--- config.mk ---
export PLATFORM = ihp-sg13g2
export DESIGN_NAME = bus_arbiter
export DESIGN_NICKNAME = d
export VERILOG_FILES = /design/src/rtl/snoop_pkg.sv /design/src/rtl/rr_arbiter.sv /design/src/rtl/bus_arbiter.sv
export SDC_FILE = /design/constraint.sdc
export NUM_CORES = 1
export LEC_CHECK = 0
export BUFFER_PORTS_ARGS = -buffer_cell sg13g2_buf_2
export CAP_MARGIN = 15
export CORE_UTILIZATION = 41
export CTS_CLUSTER_DIAMETER = 120
export DETAILED_ROUTE_END_ITERATION = 10
export HOLD_SLACK_MARGIN = 0.05
export PLACE_DENSITY = 0.76
export SYNTH_ARGS = -nofsm -noshare
export SYNTH_HDL_FRONTEND = slang
export SYNTH_SLANG_ARGS = --single-unit
--- constraint.sdc ---
create_clock -name clock -period 1.1 [get_ports clock]
set_clock_uncertainty 0.2 [all_clocks]
set_input_delay 0.055 -clock clock [delete_from_list [all_inputs] [get_ports clock]]
set_output_delay 0.055 -clock clock [all_outputs]
set_load 0.05 [all_outputs]
--- src/rtl/snoop_pkg.sv ---
// Shared snoop-bus definitions: message field layout, op encodings, idle bus value
// and arbiter FSM states.
package snoop_pkg;

    localparam int OP_W     = 2;
    localparam int TAG_W    = 3;
    localparam int DATA_W   = 4;
    localparam int MSG_W    = 9;
    localparam int OP_LSB   = 7;
    localparam int TAG_LSB  = 4;
    localparam int DATA_LSB = 0;

    typedef enum logic [OP_W-1:0] {
        OP_READ_MISS  = 2'd0,
        OP_WRITE_BACK = 2'd1,
        OP_INVALIDATE = 2'd2,
        OP_NOP        = 2'd3
    } op_e;

    localparam logic [MSG_W-1:0] BUS_IDLE = 9'b11_000_0000;

    typedef enum logic [1:0] {
        ST_IDLE = 2'd0,
        ST_XFER = 2'd1,
        ST_DONE = 2'd2
    } state_e;

    function automatic logic [OP_W-1:0] msg_op(input logic [MSG_W-1:0] m);
        return m[OP_LSB +: OP_W];
    endfunction

endpackage

--- src/rtl/rr_arbiter.sv ---
// Combinational round-robin winner select: searches upward from i_last + 1,
// wrapping at NUM_CPU-1. With i_last tied to NUM_CPU-1 it becomes fixed priority.
module rr_arbiter #(
    parameter int NUM_CPU = 3,
    parameter int PTR_W   = $clog2(NUM_CPU)
) (
    input  logic [NUM_CPU-1:0] i_req,
    input  logic [PTR_W-1:0]   i_last,
    output logic [NUM_CPU-1:0] o_winner,
    output logic [PTR_W-1:0]   o_winner_idx
);

    // Walk the search order backwards so the earliest requester overwrites last.
    always_comb begin
        o_winner     = '0;
        o_winner_idx = '0;
        for (int k = NUM_CPU; k >= 1; k--) begin
            int sum;
            sum = int'(i_last) + k;
            if (sum >= NUM_CPU) begin
                sum = sum - NUM_CPU;
            end else begin
                sum = sum;
            end
            if (i_req[sum]) begin
                o_winner      = '0;
                o_winner[sum] = 1'b1;
                o_winner_idx  = PTR_W'(sum);
            end else begin
                o_winner     = o_winner;
                o_winner_idx = o_winner_idx;
            end
        end
    end

endmodule

--- src/rtl/bus_arbiter.sv ---
// Snoop-bus arbiter: IDLE -> XFER -> DONE transaction per grant, registered outputs.
// Define ARB_FIXED_PRIO_EN for fixed lowest-index priority instead of round-robin.
module bus_arbiter
    import snoop_pkg::*;
#(
    parameter int NUM_CPU = 3
) (
    input  logic                   clock,
    input  logic                   reset,
    input  logic [NUM_CPU-1:0]     req,
    input  logic [MSG_W*NUM_CPU-1:0] msg,
    output logic [NUM_CPU-1:0]     grant,
    output logic [MSG_W-1:0]       bus,
    input  logic [MSG_W-1:0]       mem_out,
    output logic [NUM_CPU-1:0]     done,
    output logic [DATA_W-1:0]      rdata
);

    localparam int PTR_W = $clog2(NUM_CPU);

    state_e               r_state;
    state_e               w_next_state;
    logic [NUM_CPU-1:0]   r_grant;
    logic [NUM_CPU-1:0]   w_grant_d;
    logic [MSG_W-1:0]     r_bus;
    logic [MSG_W-1:0]     w_bus_d;
    logic [NUM_CPU-1:0]   r_done;
    logic [NUM_CPU-1:0]   w_done_d;
    logic [DATA_W-1:0]    r_rdata;
    logic [DATA_W-1:0]    w_rdata_d;
    logic [NUM_CPU-1:0]   w_win;
    logic [PTR_W-1:0]     w_win_idx;
    logic [PTR_W-1:0]     w_last;
    logic [MSG_W-1:0]     w_sel_msg;
    logic                 w_unused_mem;

    assign w_unused_mem = ^mem_out[MSG_W-1:DATA_W];

`ifdef ARB_FIXED_PRIO_EN
    logic w_unused_idx;
    assign w_unused_idx = ^w_win_idx;
    assign w_last       = PTR_W'(NUM_CPU - 1);
`else
    logic [PTR_W-1:0] r_last;

    // Round-robin pointer advances to each new winner at grant time.
    always_ff @(posedge clock or posedge reset) begin
        if (reset) begin
            r_last <= PTR_W'(NUM_CPU - 1);
        end else if ((r_state == ST_IDLE) && (|req)) begin
            r_last <= w_win_idx;
        end else begin
            r_last <= r_last;
        end
    end
    assign w_last = r_last;
`endif

    rr_arbiter #(
        .NUM_CPU (NUM_CPU),
        .PTR_W   (PTR_W)
    ) u_rr_arbiter (
        .i_req        (req),
        .i_last       (w_last),
        .o_winner     (w_win),
        .o_winner_idx (w_win_idx)
    );

    // Mux the winning controller's message slice out of the packed msg vector.
    always_comb begin
        w_sel_msg = BUS_IDLE;
        for (int i = 0; i < NUM_CPU; i++) begin
            if (w_win[i]) begin
                w_sel_msg = msg[i*MSG_W +: MSG_W];
            end else begin
                w_sel_msg = w_sel_msg;
            end
        end
    end

    // State register.
    always_ff @(posedge clock or posedge reset) begin
        if (reset) begin
            r_state <= ST_IDLE;
        end else begin
            r_state <= w_next_state;
        end
    end

    // Next-state logic.
    always_comb begin
        w_next_state = ST_IDLE;
        case (r_state)
            ST_IDLE: begin
                if (|req) begin
                    w_next_state = ST_XFER;
                end else begin
                    w_next_state = ST_IDLE;
                end
            end
            ST_XFER: w_next_state = ST_DONE;
            ST_DONE: w_next_state = ST_IDLE;
            default: w_next_state = ST_IDLE;
        endcase
    end

    // Next output values; a no-op message is granted but keeps the bus idle.
    always_comb begin
        w_grant_d = r_grant;
        w_bus_d   = r_bus;
        w_done_d  = '0;
        w_rdata_d = r_rdata;
        case (r_state)
            ST_IDLE: begin
                if (|req) begin
                    w_grant_d = w_win;
                    w_bus_d   = (msg_op(w_sel_msg) == OP_NOP) ? BUS_IDLE : w_sel_msg;
                end else begin
                    w_grant_d = '0;
                    w_bus_d   = BUS_IDLE;
                end
            end
            ST_XFER: begin
                w_bus_d  = BUS_IDLE;
                w_done_d = r_grant;
                if (msg_op(r_bus) == OP_READ_MISS) begin
                    w_rdata_d = mem_out[DATA_W-1:0];
                end else begin
                    w_rdata_d = r_rdata;
                end
            end
            ST_DONE: begin
                w_grant_d = '0;
                w_bus_d   = BUS_IDLE;
            end
            default: begin
                w_grant_d = '0;
                w_bus_d   = BUS_IDLE;
            end
        endcase
    end

    // Output registers.
    always_ff @(posedge clock or posedge reset) begin
        if (reset) begin
            r_grant <= '0;
            r_bus   <= BUS_IDLE;
            r_done  <= '0;
            r_rdata <= '0;
        end else begin
            r_grant <= w_grant_d;
            r_bus   <= w_bus_d;
            r_done  <= w_done_d;
            r_rdata <= w_rdata_d;
        end
    end

    assign grant = r_grant;
    assign bus   = r_bus;
    assign done  = r_done;
    assign rdata = r_rdata;

endmodule

After elaboration in Yosys (flattened, before gate mapping)
Index checks and enable logic that the tools add are counted.
{ "totals": {"reg_bits": 23, "in_bits": 41, "output_inout_bits": 19, "wordCells": 66} }
{ "op_classes": {"add_sub_neg": 6, "order_cmp": 9, "n_eq_ne": 2, "n_mux": 35, "n_reduce_logical": 8} }
{ "op_table": {"columns": ["cell", "n"], "rows": [
  ["greater-or-equal comparator 32 x 1 -> 1 bit, second input constant", 3],
  ["greater-or-equal comparator 32 x 3 -> 1 bit, second input constant", 3],
  ["< comparator 32 x 4 -> 1 bit, second input constant", 3],
  ["two-way mux 32 bit", 3],
  ["subtractor 32 x 3 -> 32 bit, second input constant", 3],
  ["two-way mux 9 bit", 6],
  ["two-way mux 3 bit", 5],
  ["two-way mux 1 bit", 10],
  ["adder 2 x 2 -> 3 bit, second input constant", 2],
  ["binary-select mux 1 bit (select 2 bit)", 3],
  ["demux 1 bit (select 2 bit)", 3],
  ["two-way mux 2 bit", 3],
  ["case mux 3 bit (2 select lines)", 1],
  ["logical AND 1 bit", 4],
  ["logical NOT 2 bit", 2],
  ["case mux 2 bit (2 select lines)", 1],
  ["adder 2 x 1 -> 3 bit, second input constant", 1],
  ["OR reduction 3 bit", 1],
  ["equality test 2 x 1 -> 1 bit, second input constant", 1],
  ["equality test 2 bit, second input constant", 1],
  ["AND reduction 2 bit", 1]
]} }

Logic depth before layout (Yosys ltp)
Gate-level depths: netlist of the first run.
{ "logic_depth": {"depth_word": 17, "depth_mapped": 6, "ltp_nobuf": 5} }

Hierarchy
From an unflattened synthesis of the first run, not the netlist that was laid out.
{ "unflattened": {"hier_cells": 101, "hier_area_um2": 1917.7} }
{ "modules_own_cells": {"columns": ["mod", "n_inst", "cells_per_inst", "area_each_um2", "seq_area_each_um2"], "rows": [
  ["bus_arbiter", 1, 87, 1792.6, 1126.7],
  ["rr_arbiter", 1, 14, 125.1, 0.0]
]} }

Worst setup path after synthesis of the first run
No wires, ideal clock.
{ "synth_timing": {"path_kind": "register to register", "from": "reg r_last[1]", "to": "reg r_bus[0], in the netlist bus[0]", "setup_time_ns": 0.128, "arrival_time_ns": 0.832, "t_required_ns": 0.772, "setup_slack_ns": -0.060, "path_stages_with_launch": 7, "path_buffers": 1, "period_less_slack_ns": 1.160, "cell_sequence": "dfrbpq_1 -> nand2b_2 -> a21o_1 -> and4_1 -> buf_2 -> a22oi_1 -> a22oi_1"} }
{ "synth_between": {"elab_chain_cells": 17, "word_cells_on_any_way": 46, "cone_classes": "add/sub (6); order compare (9); eq/ne (1); mux (27); reduce/logical (3)"} }
{ "synth_rtl": {"columns": ["element", "line_no", "source"], "rows": [
  ["from (decl)", "bus_arbiter.sv:44", "logic [PTR_W-1:0] r_last;"],
  ["from (signal assigned)", "bus_arbiter.sv:49", "r_last <= PTR_W'(NUM_CPU - 1);"],
  ["from (signal assigned)", "bus_arbiter.sv:51", "r_last <= w_win_idx;"],
  ["from (signal assigned)", "bus_arbiter.sv:53", "r_last <= r_last;"],
  ["adder 2 x 2 -> 3 bit", "rr_arbiter.sv:19", "sum = int'(i_last) + k;"],
  ["subtractor 32 x 3 -> 32 bit / greater-or-equal comparator 32 x 3 -> 1 bit (equally long branches)", "rr_arbiter.sv:21, rr_arbiter.sv:20", null],
  ["two-way mux 32 bit", "rr_arbiter.sv:20", "if (sum >= NUM_CPU) begin"],
  ["greater-or-equal comparator 32 x 1 -> 1 bit (not written as such) / < comparator 32 x 4 -> 1 bit (equally long branches)", "rr_arbiter.sv:27", "o_winner[sum] = 1'b1;"],
  ["logical AND 1 bit (not written as such)", "rr_arbiter.sv:27", null],
  ["two-way mux 1 bit (not written as such)", "rr_arbiter.sv:27", null],
  ["demux 1 bit (select 2 bit)", "rr_arbiter.sv:27", null],
  ["two-way mux 3 bit (2 in series)", "rr_arbiter.sv:25", "if (i_req[sum]) begin"],
  ["two-way mux 3 bit (*)", "rr_arbiter.sv:25", null],
  ["two-way mux 9 bit (2 in series)", "bus_arbiter.sv:73", "if (w_win[i]) begin"],
  ["two-way mux 9 bit (*)", "bus_arbiter.sv:73", null],
  ["equality test 2 bit", "bus_arbiter.sv:117", "w_bus_d = (msg_op(w_sel_msg) == OP_NOP) ? BUS_IDLE : w_sel_msg;"],
  ["two-way mux 9 bit (*)", "bus_arbiter.sv:117", null],
  ["two-way mux 9 bit (*)", "bus_arbiter.sv:115", "if (|req) begin"],
  ["two-way mux 9 bit (*)", "bus_arbiter.sv:113", "case (r_state)"],
  ["net w_bus_d[0]", "bus_arbiter.sv:26", "logic [MSG_W-1:0] w_bus_d;"],
  ["to (signal assigned)", "bus_arbiter.sv:152", "r_bus <= w_bus_d;"],
  ["to (decl)", "bus_arbiter.sv:25", "logic [MSG_W-1:0] r_bus;"]
]} }
The timed path passes the listed nets; every way through them passes the cells marked *. The select of a mux whose other input is x is not followed.
A chain may end at the register's enable or synchronous reset.

Worst setup path after layout of the first run
{ "layout_timing": {"from": "reg r_last[1]", "to": "reg r_bus[3], in the netlist bus[3]"} }
Same word-level chain as after synthesis.

==> key figures, run 1 <==
Floorplan
  – Initial cell density of the core: 0.4410
  – Well Taps: 0
  – Die W: 103.4 µm
  – Rows: 17
  – Total die area: 0.01069 mm²
  – Io pins: 60
  – Die height: between 100 and 150 µm
  – Core ar.: between 0.004 and 0.005 mm²

Pwr
  – Psw: 1.137 mW
  – Power Dens Cells: around 1100 mW/mm²
  – Leakage Power: roughly 99 nW
  – Worst IR drop on VDD: 0.01171 V
  – Sequential share of power: 0.488
  – Sw Share: 0.3329
  – PnR Total Power: between 3 and 4 mW
  – Clock share of power: 0.087
  – Comb power frac: 0.425
  – Internal: about 2.3 mW

Yosys
  – YS warnings: 1
  – Mapped Area: between 0.0015 and 0.002 mm²
  – Library cells used by synthesis: 26
  – Synth area leaders: dfrbpq_1 (59%), a22oi_1 (8.5%), mux2_1 (3.8%)
  – Dominant cell type by area after synthesis: dfrbpq_1
  – Seq cells post-synth: 23
  – Syn nets: roughly 140
  – Post-synthesis cell count: 103
  – Post-synth top area share: 0.5877
  – Syn_area_per_cell: 18.62 µm²
  – Fraction of the yosys area taken by sequential cells: 0.5877
  – Most used DFF post-synth: dfrbpq_1

Placed design
  – Final HPWL DP: approximately 3.6 mm
  – Area after DPL: between 0.002 and 0.003 mm²
  – RePlAce Congestion: 0.4950
  – Pre-CTS WS: -0.1272 ns
  – IO Port Bufs: 54
  – Placed Cells: ~170

Worst hold path
  – Hold crit path type: input port to flip-flop

Setup path
  – Worst Path Required: between 0.9 and 1 ns
  – Worst-path fanout max: 8
  – Worst Path Arrival: ~1.2 ns
  – CP Capture Type: flip-flop
  – Startpoint types: flip-flop
  – Kind of critical path: flip-flop to flip-flop

Route
  – # DRC: 0
  – Vias per cell: approximately 6
  – DRT Pass-1 Iters: 4
  – Wire length per cell: between 20 and 30 µm
  – DRT iter0 DRCs: 111
  – Vias post-DR: ~1300
  – Detail Route Antenna Nets: 0
  – Final WL: about 5.7 mm

Timing
  – Max-fanout violation count: 0
  – Slew @ Worst Pin: roughly 0.22 ns
  – Crit path time final: between 1 and 1.5 ns
  – Max Slew Vio Count: 0
  – Fin. Hold Viols: 0
  – Max Freq: around 800 MHz
  – Final period utilization: 1.161
  – Final setup vio count: 12
  – Worst slew margin: 0.9126
  – RSZ-0062 raised after global routing: yes
  – Final worst setup slack: -0.1767 ns

Clock tree
  – CTS Buf Count: 5
  – Clock root buffer: buf_2
  – Clk buf depth: 2
  – CTS tree: done
  – Clock sink count: 23
  – Worst-path clk slew: approximately 0.080 ns
  – Clk Latency, worst-skew pair: 0.21 ns
  – CTS H-Tree Depth: 2

Layout
  – N_diodes: 0
  – Most common cell after layout, fill and taps aside: buf_2
  – Nets@finish: 256
  – Final core utilization: 0.7451
  – Area Overhead vs Synth: 68.97%
  – Leading cell types in the layout, fill and taps excluded: buf_2 (64), dlygate4sd3_1 (34), dfrbpq_1 (21)
  – Final Instance Area: about 0.0032 mm²
  – Post-Layout Cell Count: between 200 and 250
  – Share of post-route cells with drive strength above 1: 0.3750

Global routing
  – Initial antenna violation count: 0
  – Largest net degree at the start of global routing: 9
  – GRT Residual Overflow: 0
  – All-Layer GR Usage: 0.07792
  – First-pass GRT wire length: roughly 9 mm
  – Vias in the first global route: 1259

Outcome
  – Status: complete, but fails checks
  – Failing checks: negative setup slack

Job
  – Max-capacitance violation count: 0
==> flip-flops by register name, summed over array words and instances (netlist names) <==
signal / count
r_last: 2
grant: 3
bus: 9
rdata: 4
r_state: 2
done: 3
==> path summary, 6_finish.rpt <==
kind                                        from              endpoint  slack [ns]  depth (start not counted)
max                        r_last[1]$_DFFE_PP1P_      bus[3]$_DFF_PP0_       -0.18                          8
min in group asynchronous                  reset      bus[2]$_DFF_PP0_        0.32                          3
max in group asynchronous                  reset  rdata[1]$_DFFE_PP0P_        0.08                          4
max reg2reg                r_last[1]$_DFFE_PP1P_      bus[3]$_DFF_PP0_       -0.18                          8
min reg2reg                 grant[1]$_DFFE_PP0N_     done[1]$_DFF_PP0_        0.09                          1
min                                       req[0]      bus[4]$_DFF_PP0_        0.06                          6
==> cell families (layout without fill, tap and decap cells) <==
logic type             Yosys count  after routing  share of synthesized area
and+or+nand+nor                 36             36                     0.1817
DFF                             23             23                     0.5877
AOI/OAI and AO/OA               26             26                     0.1464
muxes                            4              4                    0.03785
buffers and inverters           14            127                    0.04637
==> what timing repair did <==
action,4_1_cts,5_1_grt
pin swaps,8,4
gates cloned,0,0
setup buffers,1,2
hold endpoints to repair,17,1
endpoints found under the setup margin,12,14
hold buffers,33,1
gates resized for setup,5,4
==> cell type report <==
type	instances	area, µm²
clock inverter	1	5.443
inverter	10	56.25
clock buffer	7	59.88
fill	189	1109
multi-input combinational	66	716.7
sequential	23	1130
timing repair buffer	109	1272
==> synth_stat cells, types with 3 or more instances <==
cell	n
o21ai_1	5
nand2_1	8
a22oi_1	15
dfrbpq_1	23
inv_1	10
nand2b_1	3
mux2_1	4
and2_1	3
nor2_1	4
buf_2	3
nor3_1	3
==> metrics by stage <==
stage               hold WS, ns  TNS (ns)
global route            0.06011    -2.294
floorplan              -0.04085   -0.1348
CTS                     0.05546   -0.9726
global placement        0.02825   -0.5189
finish                  0.06133    -1.556
detailed placement      0.02905    -1.062
==> power by group through the flow <==
stage                     clock network [mW]  logic (mW)  registers, mW
after floorplan                            0       0.467           2.03
after global placement                     0        1.30           1.67
after detailed placement                   0        1.31           1.68
after CTS                              0.295        1.41           1.66
after global routing                   0.336        1.54           1.68
final                                  0.297        1.45           1.67
==> worst max-delay path, stage by stage (launching register included) <==
cell	delay, ns
dfrbpq_2	0.22
buf_2	0.09
inv_2	0.03
a22oi_1	0.15
buf_1	0.11
nor3_1	0.04
o21ai_1	0.12
buf_8	0.12
a22oi_1	0.08
==> metal layers <==
metal,vias to the layer above,routed length [µm],part of all wire,global-route usage
Metal5,-,0,0,0
Metal4,0,475,0.083,0.005487
Metal3,83,1985,0.35,0.08998
Metal2,582,3284,0.57,0.2373
Metal1,604,-,-,-
Power figures use the tool's default switching activity.
==> run 2, diff against run 1 <==
--- a/config.mk
+++ b/config.mk
@@ -7,11 +7,12 @@
 export LEC_CHECK = 0
 export BUFFER_PORTS_ARGS = -buffer_cell sg13g2_buf_2
 export CAP_MARGIN = 15
-export CORE_UTILIZATION = 41
+export CORE_UTILIZATION = 46
+export CTS_BUF_LIST = sg13g2_buf_8 sg13g2_buf_16
 export CTS_CLUSTER_DIAMETER = 120
 export DETAILED_ROUTE_END_ITERATION = 10
 export HOLD_SLACK_MARGIN = 0.05
-export PLACE_DENSITY = 0.76
+export PLACE_DENSITY = 0.8
 export SYNTH_ARGS = -nofsm -noshare
 export SYNTH_HDL_FRONTEND = slang
 export SYNTH_SLANG_ARGS = --single-unit
==> constraint.sdc (replaced) <==
create_clock -name clock -period 1.25 [get_ports clock]
set_clock_uncertainty 0.2 [all_clocks]
set_input_delay 0.125 -clock clock [delete_from_list [all_inputs] [get_ports clock]]
set_output_delay 0.125 -clock clock [all_outputs]
set_load 0.05 [all_outputs]
==> run 2 against run 1 <==
Net effect: the flow still finishes with violations (negative setup slack); core utilization up 6.0 points; fmax up 1.3%; worst setup slack better by 0.17 ns; sequential share of layout area up 1.5 points; critical path depth down 2; count of clock-buffer cells in the layout down 2; design area down 4.0%; die area down 7.3%; critical path type unchanged; largest cell class is now sequential cells.
==> key figures, run 2 (same netlist as run 1, synthesis figures left out) <==
Outcome
  – Status: complete, but fails checks
  – Failing checks: negative setup slack

Route
  – Final WL: 5.417 mm (-5.7%)
  – Wire length on Metal2: 3.112 mm (-5.2%)
  – DRT iter0 DRCs: 85 (-23%)
  – Metal4 wire length: 276 µm (-42%)
  – Wire length per cell: 26.68 µm (+0.31%)
  – Detail Route Antenna Nets: 0 (unchanged)
  – # DRC: 0 (unchanged)
  – Vias post-DR: 1220 (-3.9%)
  – Metal3 WL post-DR: 2.028 mm (+2.2%)
  – DRT Pass-1 Iters: 4 (unchanged)
  – Vias per cell: 6.010 (+2.3%)

Clock tree
  – Worst-path clk slew: 0.03 ns (-0.05 ns)
  – CTS H-Tree Depth: 2 (unchanged)
  – CTS Buf Count: 5 (unchanged)
  – Clock root buffer: buf_8
  – Clk Latency, worst-skew pair: 0.14 ns (-0.07 ns)
  – Clk buf depth: 2 (unchanged)
  – Clock sink count: 23 (unchanged)
  – CTS tree: done

Setup path
  – Startpoint types: flip-flop
  – R2R cell count: 6 (-2)
  – FF-to-FF End: bus[5]$_DFF_PP0_
  – Worst Path Arrival: 1.07 ns (-0.09 ns)
  – Max incr delay on CP: 0.21 ns (about the same)
  – Worst Path Required: 1.06 ns (+0.08 ns)
  – Worst reg2reg setup slack: -0.01 ns (+0.17 ns)
  – Worst R2R Start: r_last[1]$_DFFE_PP1P_
  – Critical Path, Cell by Cell: nand2b_2 -> a21o_1 -> and4_1 -> buf_8 -> a22oi_1 -> a22oi_1
  – Crit path max-delay cell type: dfrbpq_2
  – CP Capture Type: flip-flop
  – Most used cell, CP: a22oi_1
  – Number of buffers and inverters on the critical path: 1 (-3)
  – Kind of critical path: flip-flop to flip-flop
  – Worst-path fanout max: 8 (unchanged)
  – CP top delay family: compound AO/OA/AOI/OAI gates

Floorplan
  – Initial cell density of the core: 0.4967 (+0.05574)
  – Rows: 16 (-1)
  – Die height: 99.57 µm (-3.7%)
  – Io pins: 60 (unchanged)
  – Die W: 99.57 µm (-3.7%)
  – Well Taps: 0 (unchanged)
  – Total die area: 0.009914 mm² (-7.3%)
  – Core ar.: 0.003861 mm² (-11%)

Timing
  – Final setup vio count: 1 (-11)
  – Max Freq: 793.6 MHz (+1.3%)
  – Max-fanout violation count: 0 (unchanged)
  – Final worst setup slack: -0.01014 ns (+0.1666 ns)
  – Slew @ Worst Pin: 0.2126 ns (-0.006576 ns)
  – Hold WS: 0.07654 ns (+0.01520 ns)
  – Max Slew Vio Count: 0 (unchanged)
  – Worst slew margin: 0.9152 (+0.002623)
  – TNS Setup: -0.01014 ns (+1.545 ns)
  – Final period utilization: 1.008 (-0.1526)
  – Crit path time final: 1.260 ns (-0.01660 ns)
  – Fin. Hold Viols: 0 (unchanged)
  – RSZ-0062 raised after global routing: yes

Layout
  – Final core utilization: 0.8055 (+0.06035)
  – Share of post-route cells with drive strength above 1: 0.3645 (-0.01047)
  – Final Instance Area: 0.003110 mm² (-4.0%)
  – N_diodes: 0 (unchanged)
  – Max reg flops: 9 (unchanged)
  – Nets@finish: 245 (-4.3%)
  – Leading cell types in the layout, fill and taps excluded: buf_2 (55), dlygate4sd3_1 (25), dfrbpq_1 (21)
  – Most common cell after layout, fill and taps aside: buf_2
  – Area Overhead vs Synth: 62.16%

Placed design
  – Final HPWL DP: 3.690 mm (+1.3%)
  – IO Port Bufs: 54 (unchanged)
  – RePlAce Congestion: 0.5116 (+3.4%)
  – Area after DPL: 0.002524 mm² (-2.2%)

Global routing
  – GRT Residual Overflow: 0 (unchanged)
  – First-pass GRT wire length: 8.215 mm (-6.6%)
  – Largest net degree at the start of global routing: 9 (unchanged)
  – Vias in the first global route: 1160 (-7.9%)
  – All-Layer GR Usage: 0.08049 (+0.002577)
  – Initial antenna violation count: 0 (unchanged)

Job
  – Max-capacitance violation count: 0 (unchanged)

Pwr
  – Leakage Power: 76.31 nW (-23%)
  – Worst IR drop on VDD: 0.006404 V (-45%)
  – PnR Total Power: 3.152 mW (-7.7%)
  – Power Dens Cells: 1013 mW/mm² (-3.8%)

Worst hold path
  – Hold crit path type: input port to asynchronous set/reset pin
run 2: cell count changes in the layout (fill, tap and decap cells not counted), sizes merged:
| cell | change |
|---|---|
| dlygate4sd3 | -9 |
| buf | -4 |
run 2: worst max path at each step:
stage	from	endpoint	depth (start not counted)	slack, ns
3_5_place_dp	r_last[1]$_DFFE_PP1P_	bus[3]$_DFF_PP0_	5	-0.14
5_1_grt	r_last[1]$_DFFE_PP1P_	bus[2]$_DFF_PP0_	7	-0.07
2_1_floorplan	r_last[1]$_DFFE_PP1P_	bus[0]$_DFF_PP0_	6	0.09
6_report	r_last[1]$_DFFE_PP1P_	bus[5]$_DFF_PP0_	6	-0.01
3_3_place_gp	r_last[0]$_DFFE_PP0P_	bus[5]$_DFF_PP0_	5	-0.07
4_1_cts	r_last[1]$_DFFE_PP1P_	bus[1]$_DFF_PP0_	6	0.001
run 2: metrics by stage:
step                      cells  setup WS [ns]
after global routing        203       -0.07237
after floorplan             103        0.09027
final                       203       -0.01014
after global placement      168       -0.07252
after CTS                   200       0.001022
after detailed placement    168        -0.1366
run 2: repair_timing:
item                                   CTS  global route
endpoints found under the hold margin   11             0
gates resized for setup                  1             4
setup endpoints to repair                8             9
pin swaps                                1            12
hold buffers                            25             0
setup buffers                            1             3
run 2: layout make-up:
type                            instances  area [µm²]
Clock buffer                            5       117.9
Timing Repair Buffer                   98        1092
Multi-Input combinational cell         66       709.4
Inverter                               10       54.43
Fill cell                             153       751.2
Sequential cell                        23        1130
Clock inverter                          1       5.443
run 2: power by group:
| group | switching, mW | internal (mW) | total [mW] |
|---|---|---|---|
| Sequential | 0.0816 | 1.39 | 1.47 |
| Clock | 0.172 | 0.297 | 0.469 |
| Combinational | 0.744 | 0.465 | 1.21 |
run 2: metal layers:
metal   GRT usage  share of wire  up-vias
Metal5          0              0        -
Metal4          0          0.051        0
Metal3     0.1030           0.37       59
Metal2     0.2359           0.57      579
Metal1          -              -      582
==> run 3, diff against run 2 <==
--- a/config.mk
+++ b/config.mk
@@ -11,6 +11,7 @@
 export CTS_BUF_LIST = sg13g2_buf_8 sg13g2_buf_16
 export CTS_CLUSTER_DIAMETER = 120
 export DETAILED_ROUTE_END_ITERATION = 10
+export GPL_TIMING_DRIVEN = 0
 export HOLD_SLACK_MARGIN = 0.05
 export PLACE_DENSITY = 0.8
 export SYNTH_ARGS = -nofsm -noshare
==> run 3 against run 2 <==
Net effect: the flow now finishes without violations; core utilization up 0.38 points; die area unchanged; via count shrank 3.0%; worst setup slack better by 0.015 ns; non-clock buffer count unchanged; first-iteration DRC count up 13%; critical endpoint is now bus[4]$_DFF_PP0_; largest cell class unchanged; highest routed layer unchanged.
==> key figures, run 3 (same netlist as run 1, synthesis figures left out) <==
Outcome
  – Status: finished clean

Job
  – Max-capacitance violation count: 0 (unchanged)

Floorplan
  – Rows: 16 (unchanged)
  – Total die area: 0.009914 mm² (unchanged)
  – Die W: 99.57 µm (unchanged)
  – Core ar.: 0.003861 mm² (unchanged)
  – Well Taps: 0 (unchanged)
  – Initial cell density of the core: 0.4967 (unchanged)
  – Die height: 99.57 µm (unchanged)
  – Io pins: 60 (unchanged)

Route
  – DRT Pass-1 Iters: 4 (unchanged)
  – Vias post-DR: 1184 (-3.0%)
  – Vias per cell: 5.833 (-3.0%)
  – Detail Route Antenna Nets: 0 (unchanged)
  – Final WL: 5.391 mm (-0.48%)
  – Wire length per cell: 26.56 µm (-0.48%)
  – # DRC: 0 (unchanged)
  – DRT iter0 DRCs: 96 (+13%)

Timing
  – Max Slew Vio Count: 0 (unchanged)
  – Worst slew margin: 0.9077 (-0.007564)
  – Crit path time final: 1.245 ns (-0.01537 ns)
  – Final worst setup slack: 0.005231 ns (+0.01537 ns)
  – Max Freq: 803.4 MHz (+1.2%)
  – Max-fanout violation count: 0 (unchanged)
  – Slew @ Worst Pin: 0.2315 ns (+0.01897 ns)
  – Fin. Hold Viols: 0 (unchanged)
  – Final period utilization: 0.9958 (-0.01230)
  – Final setup vio count: 0 (-1)
  – RSZ-0062 raised after global routing: yes
  – TNS Setup: 0 ns (+0.01014 ns)

Worst hold path
  – Hold crit path type: flip-flop to flip-flop
  – Hold path endpoint: done[1]$_DFF_PP0_
  – Hold path depth: 1
  – Min-Delay Startpoint: grant[1]$_DFFE_PP0N_

Layout
  – Final Instance Area: 0.003124 mm² (+0.47%)
  – Share of post-route cells with drive strength above 1: 0.4138 (+0.04926)
  – FILL cells: 136 (-11%)
  – Nets@finish: 245 (unchanged)
  – Area Overhead vs Synth: 62.91%
  – Max reg flops: 9 (unchanged)
  – Leading cell types in the layout, fill and taps excluded: buf_2 (60), dlygate4sd3_1 (25), dfrbpq_1 (21)
  – Final core utilization: 0.8092 (+0.003760)
  – N_diodes: 0 (unchanged)
  – Most common cell after layout, fill and taps aside: buf_2

Pwr
  – Worst IR drop on VDD: 0.006300 V (-1.6%)
  – Power Dens Cells: 1007 mW/mm² (-0.61%)
  – Leakage Power: 79.69 nW (+4.4%)

Placed design
  – Area after DPL: 0.002451 mm² (-2.9%)
  – IO Port Bufs: 54 (unchanged)
  – RePlAce Congestion: 0.5136 (+0.39%)
  – Pre-CTS WS: -0.2194 ns (-0.08276 ns)
  – Final HPWL DP: 3.772 mm (+2.2%)

Setup path
  – Worst R2R Start: r_last[1]$_DFFE_PP1P_
  – Worst Path Arrival: 1.05 ns (-0.02 ns)
  – Number of buffers and inverters on the critical path: 2 (+1)
  – Most used cell, CP: a22oi_1
  – Worst-path fanout max: 8 (unchanged)
  – CP top delay family: compound AO/OA/AOI/OAI gates
  – FF-to-FF End: bus[4]$_DFF_PP0_
  – Crit path depth: 7 (+1)
  – CP Capture Type: flip-flop
  – Worst Path Required: 1.06 ns (about the same)
  – Kind of critical path: flip-flop to flip-flop
  – Startpoint types: flip-flop
  – Critical Path, Cell by Cell: nand2b_2 -> a21o_1 -> and4_1 -> buf_2 -> buf_8 -> a22oi_1 -> a22oi_1
  – Worst reg2reg setup slack: 0.005 ns (+0.02 ns)
  – Crit path max-delay cell type: dfrbpq_2
  – R2R cell count: 7 (+1)
  – Max incr delay on CP: 0.20 ns (about the same)

Global routing
  – GRT Residual Overflow: 0 (unchanged)
  – All-Layer GR Usage: 0.07744 (-0.003058)
  – Largest net degree at the start of global routing: 9 (unchanged)
  – Vias in the first global route: 1153 (-0.60%)
  – First-pass GRT wire length: 7.970 mm (-3.0%)
  – Initial antenna violation count: 0 (unchanged)

Clock tree
  – Clk buf depth: 2 (unchanged)
  – CTS Buf Count: 5 (unchanged)
  – CTS tree: done
  – CTS H-Tree Depth: 2 (unchanged)
  – Clock sink count: 23 (unchanged)
  – Worst-path clk slew: 0.03 ns (about the same)
  – Clock root buffer: buf_8
  – Clk Latency, worst-skew pair: 0.14 ns (about the same)
## run 3: worst max path at each step
stage | from | end | slack, ns
after global placement | r_last[1]$_DFFE_PP1P_ | bus[5]$_DFF_PP0_ | -0.08
after detailed placement | r_last[1]$_DFFE_PP1P_ | bus[3]$_DFF_PP0_ | -0.22
final | r_last[1]$_DFFE_PP1P_ | bus[4]$_DFF_PP0_ | 0.005
after global routing | r_last[1]$_DFFE_PP1P_ | bus[4]$_DFF_PP0_ | -0.07
after CTS | r_last[1]$_DFFE_PP1P_ | bus[6]$_DFF_PP0_ | -0.01
after floorplan | r_last[1]$_DFFE_PP1P_ | bus[0]$_DFF_PP0_ | 0.09
## run 3: cell type report
class                           instances  area, µm²  share of cell area
Buffer                                  4      45.36             0.01452
Clock buffer                            5      117.9             0.03775
Clock inverter                          1      5.443            0.001742
Inverter                               10      58.06             0.01858
Multi-Input combinational cell         66      727.6              0.2329
Sequential cell                        23       1130              0.3618
Timing Repair Buffer                   94       1040              0.3328
## run 3: repair_timing
action	CTS	global route
hold endpoints to repair	11	1
resized for setup	10	10
setup buffers	6	3
cloned	0	0
hold buffers	23	2
pin swaps	9	11
setup endpoints to repair	8	13
## run 3: metrics by stage
step / hold slack (ns) / std cells / total power [mW]
2_1_floorplan: 0.02915 / 103 / 2.187
3_3_place_gp: 0.07308 / 157 / 2.479
3_5_place_dp: 0.07471 / 163 / 2.525
4_1_cts: 0.05350 / 198 / 3.096
5_1_grt: 0.09253 / 203 / 3.277
6_report: 0.08451 / 203 / 3.147
## run 3: power breakdown
group          switching (mW)  internal (mW)  total [mW]
combinational           0.734          0.469        1.20
clock                   0.169          0.297       0.466
sequential             0.0861           1.39        1.48
total                   0.989           2.16        3.15
## run 3: metal layers
layer   part of all wire  GRT usage  wire, µm  up-vias
Metal2              0.56     0.2278      3041      546
Metal3              0.38    0.09691      2025       53
Metal1                 -          -         -      585
Metal4             0.060   0.002020       324        0
Metal5                 0          0         0        -
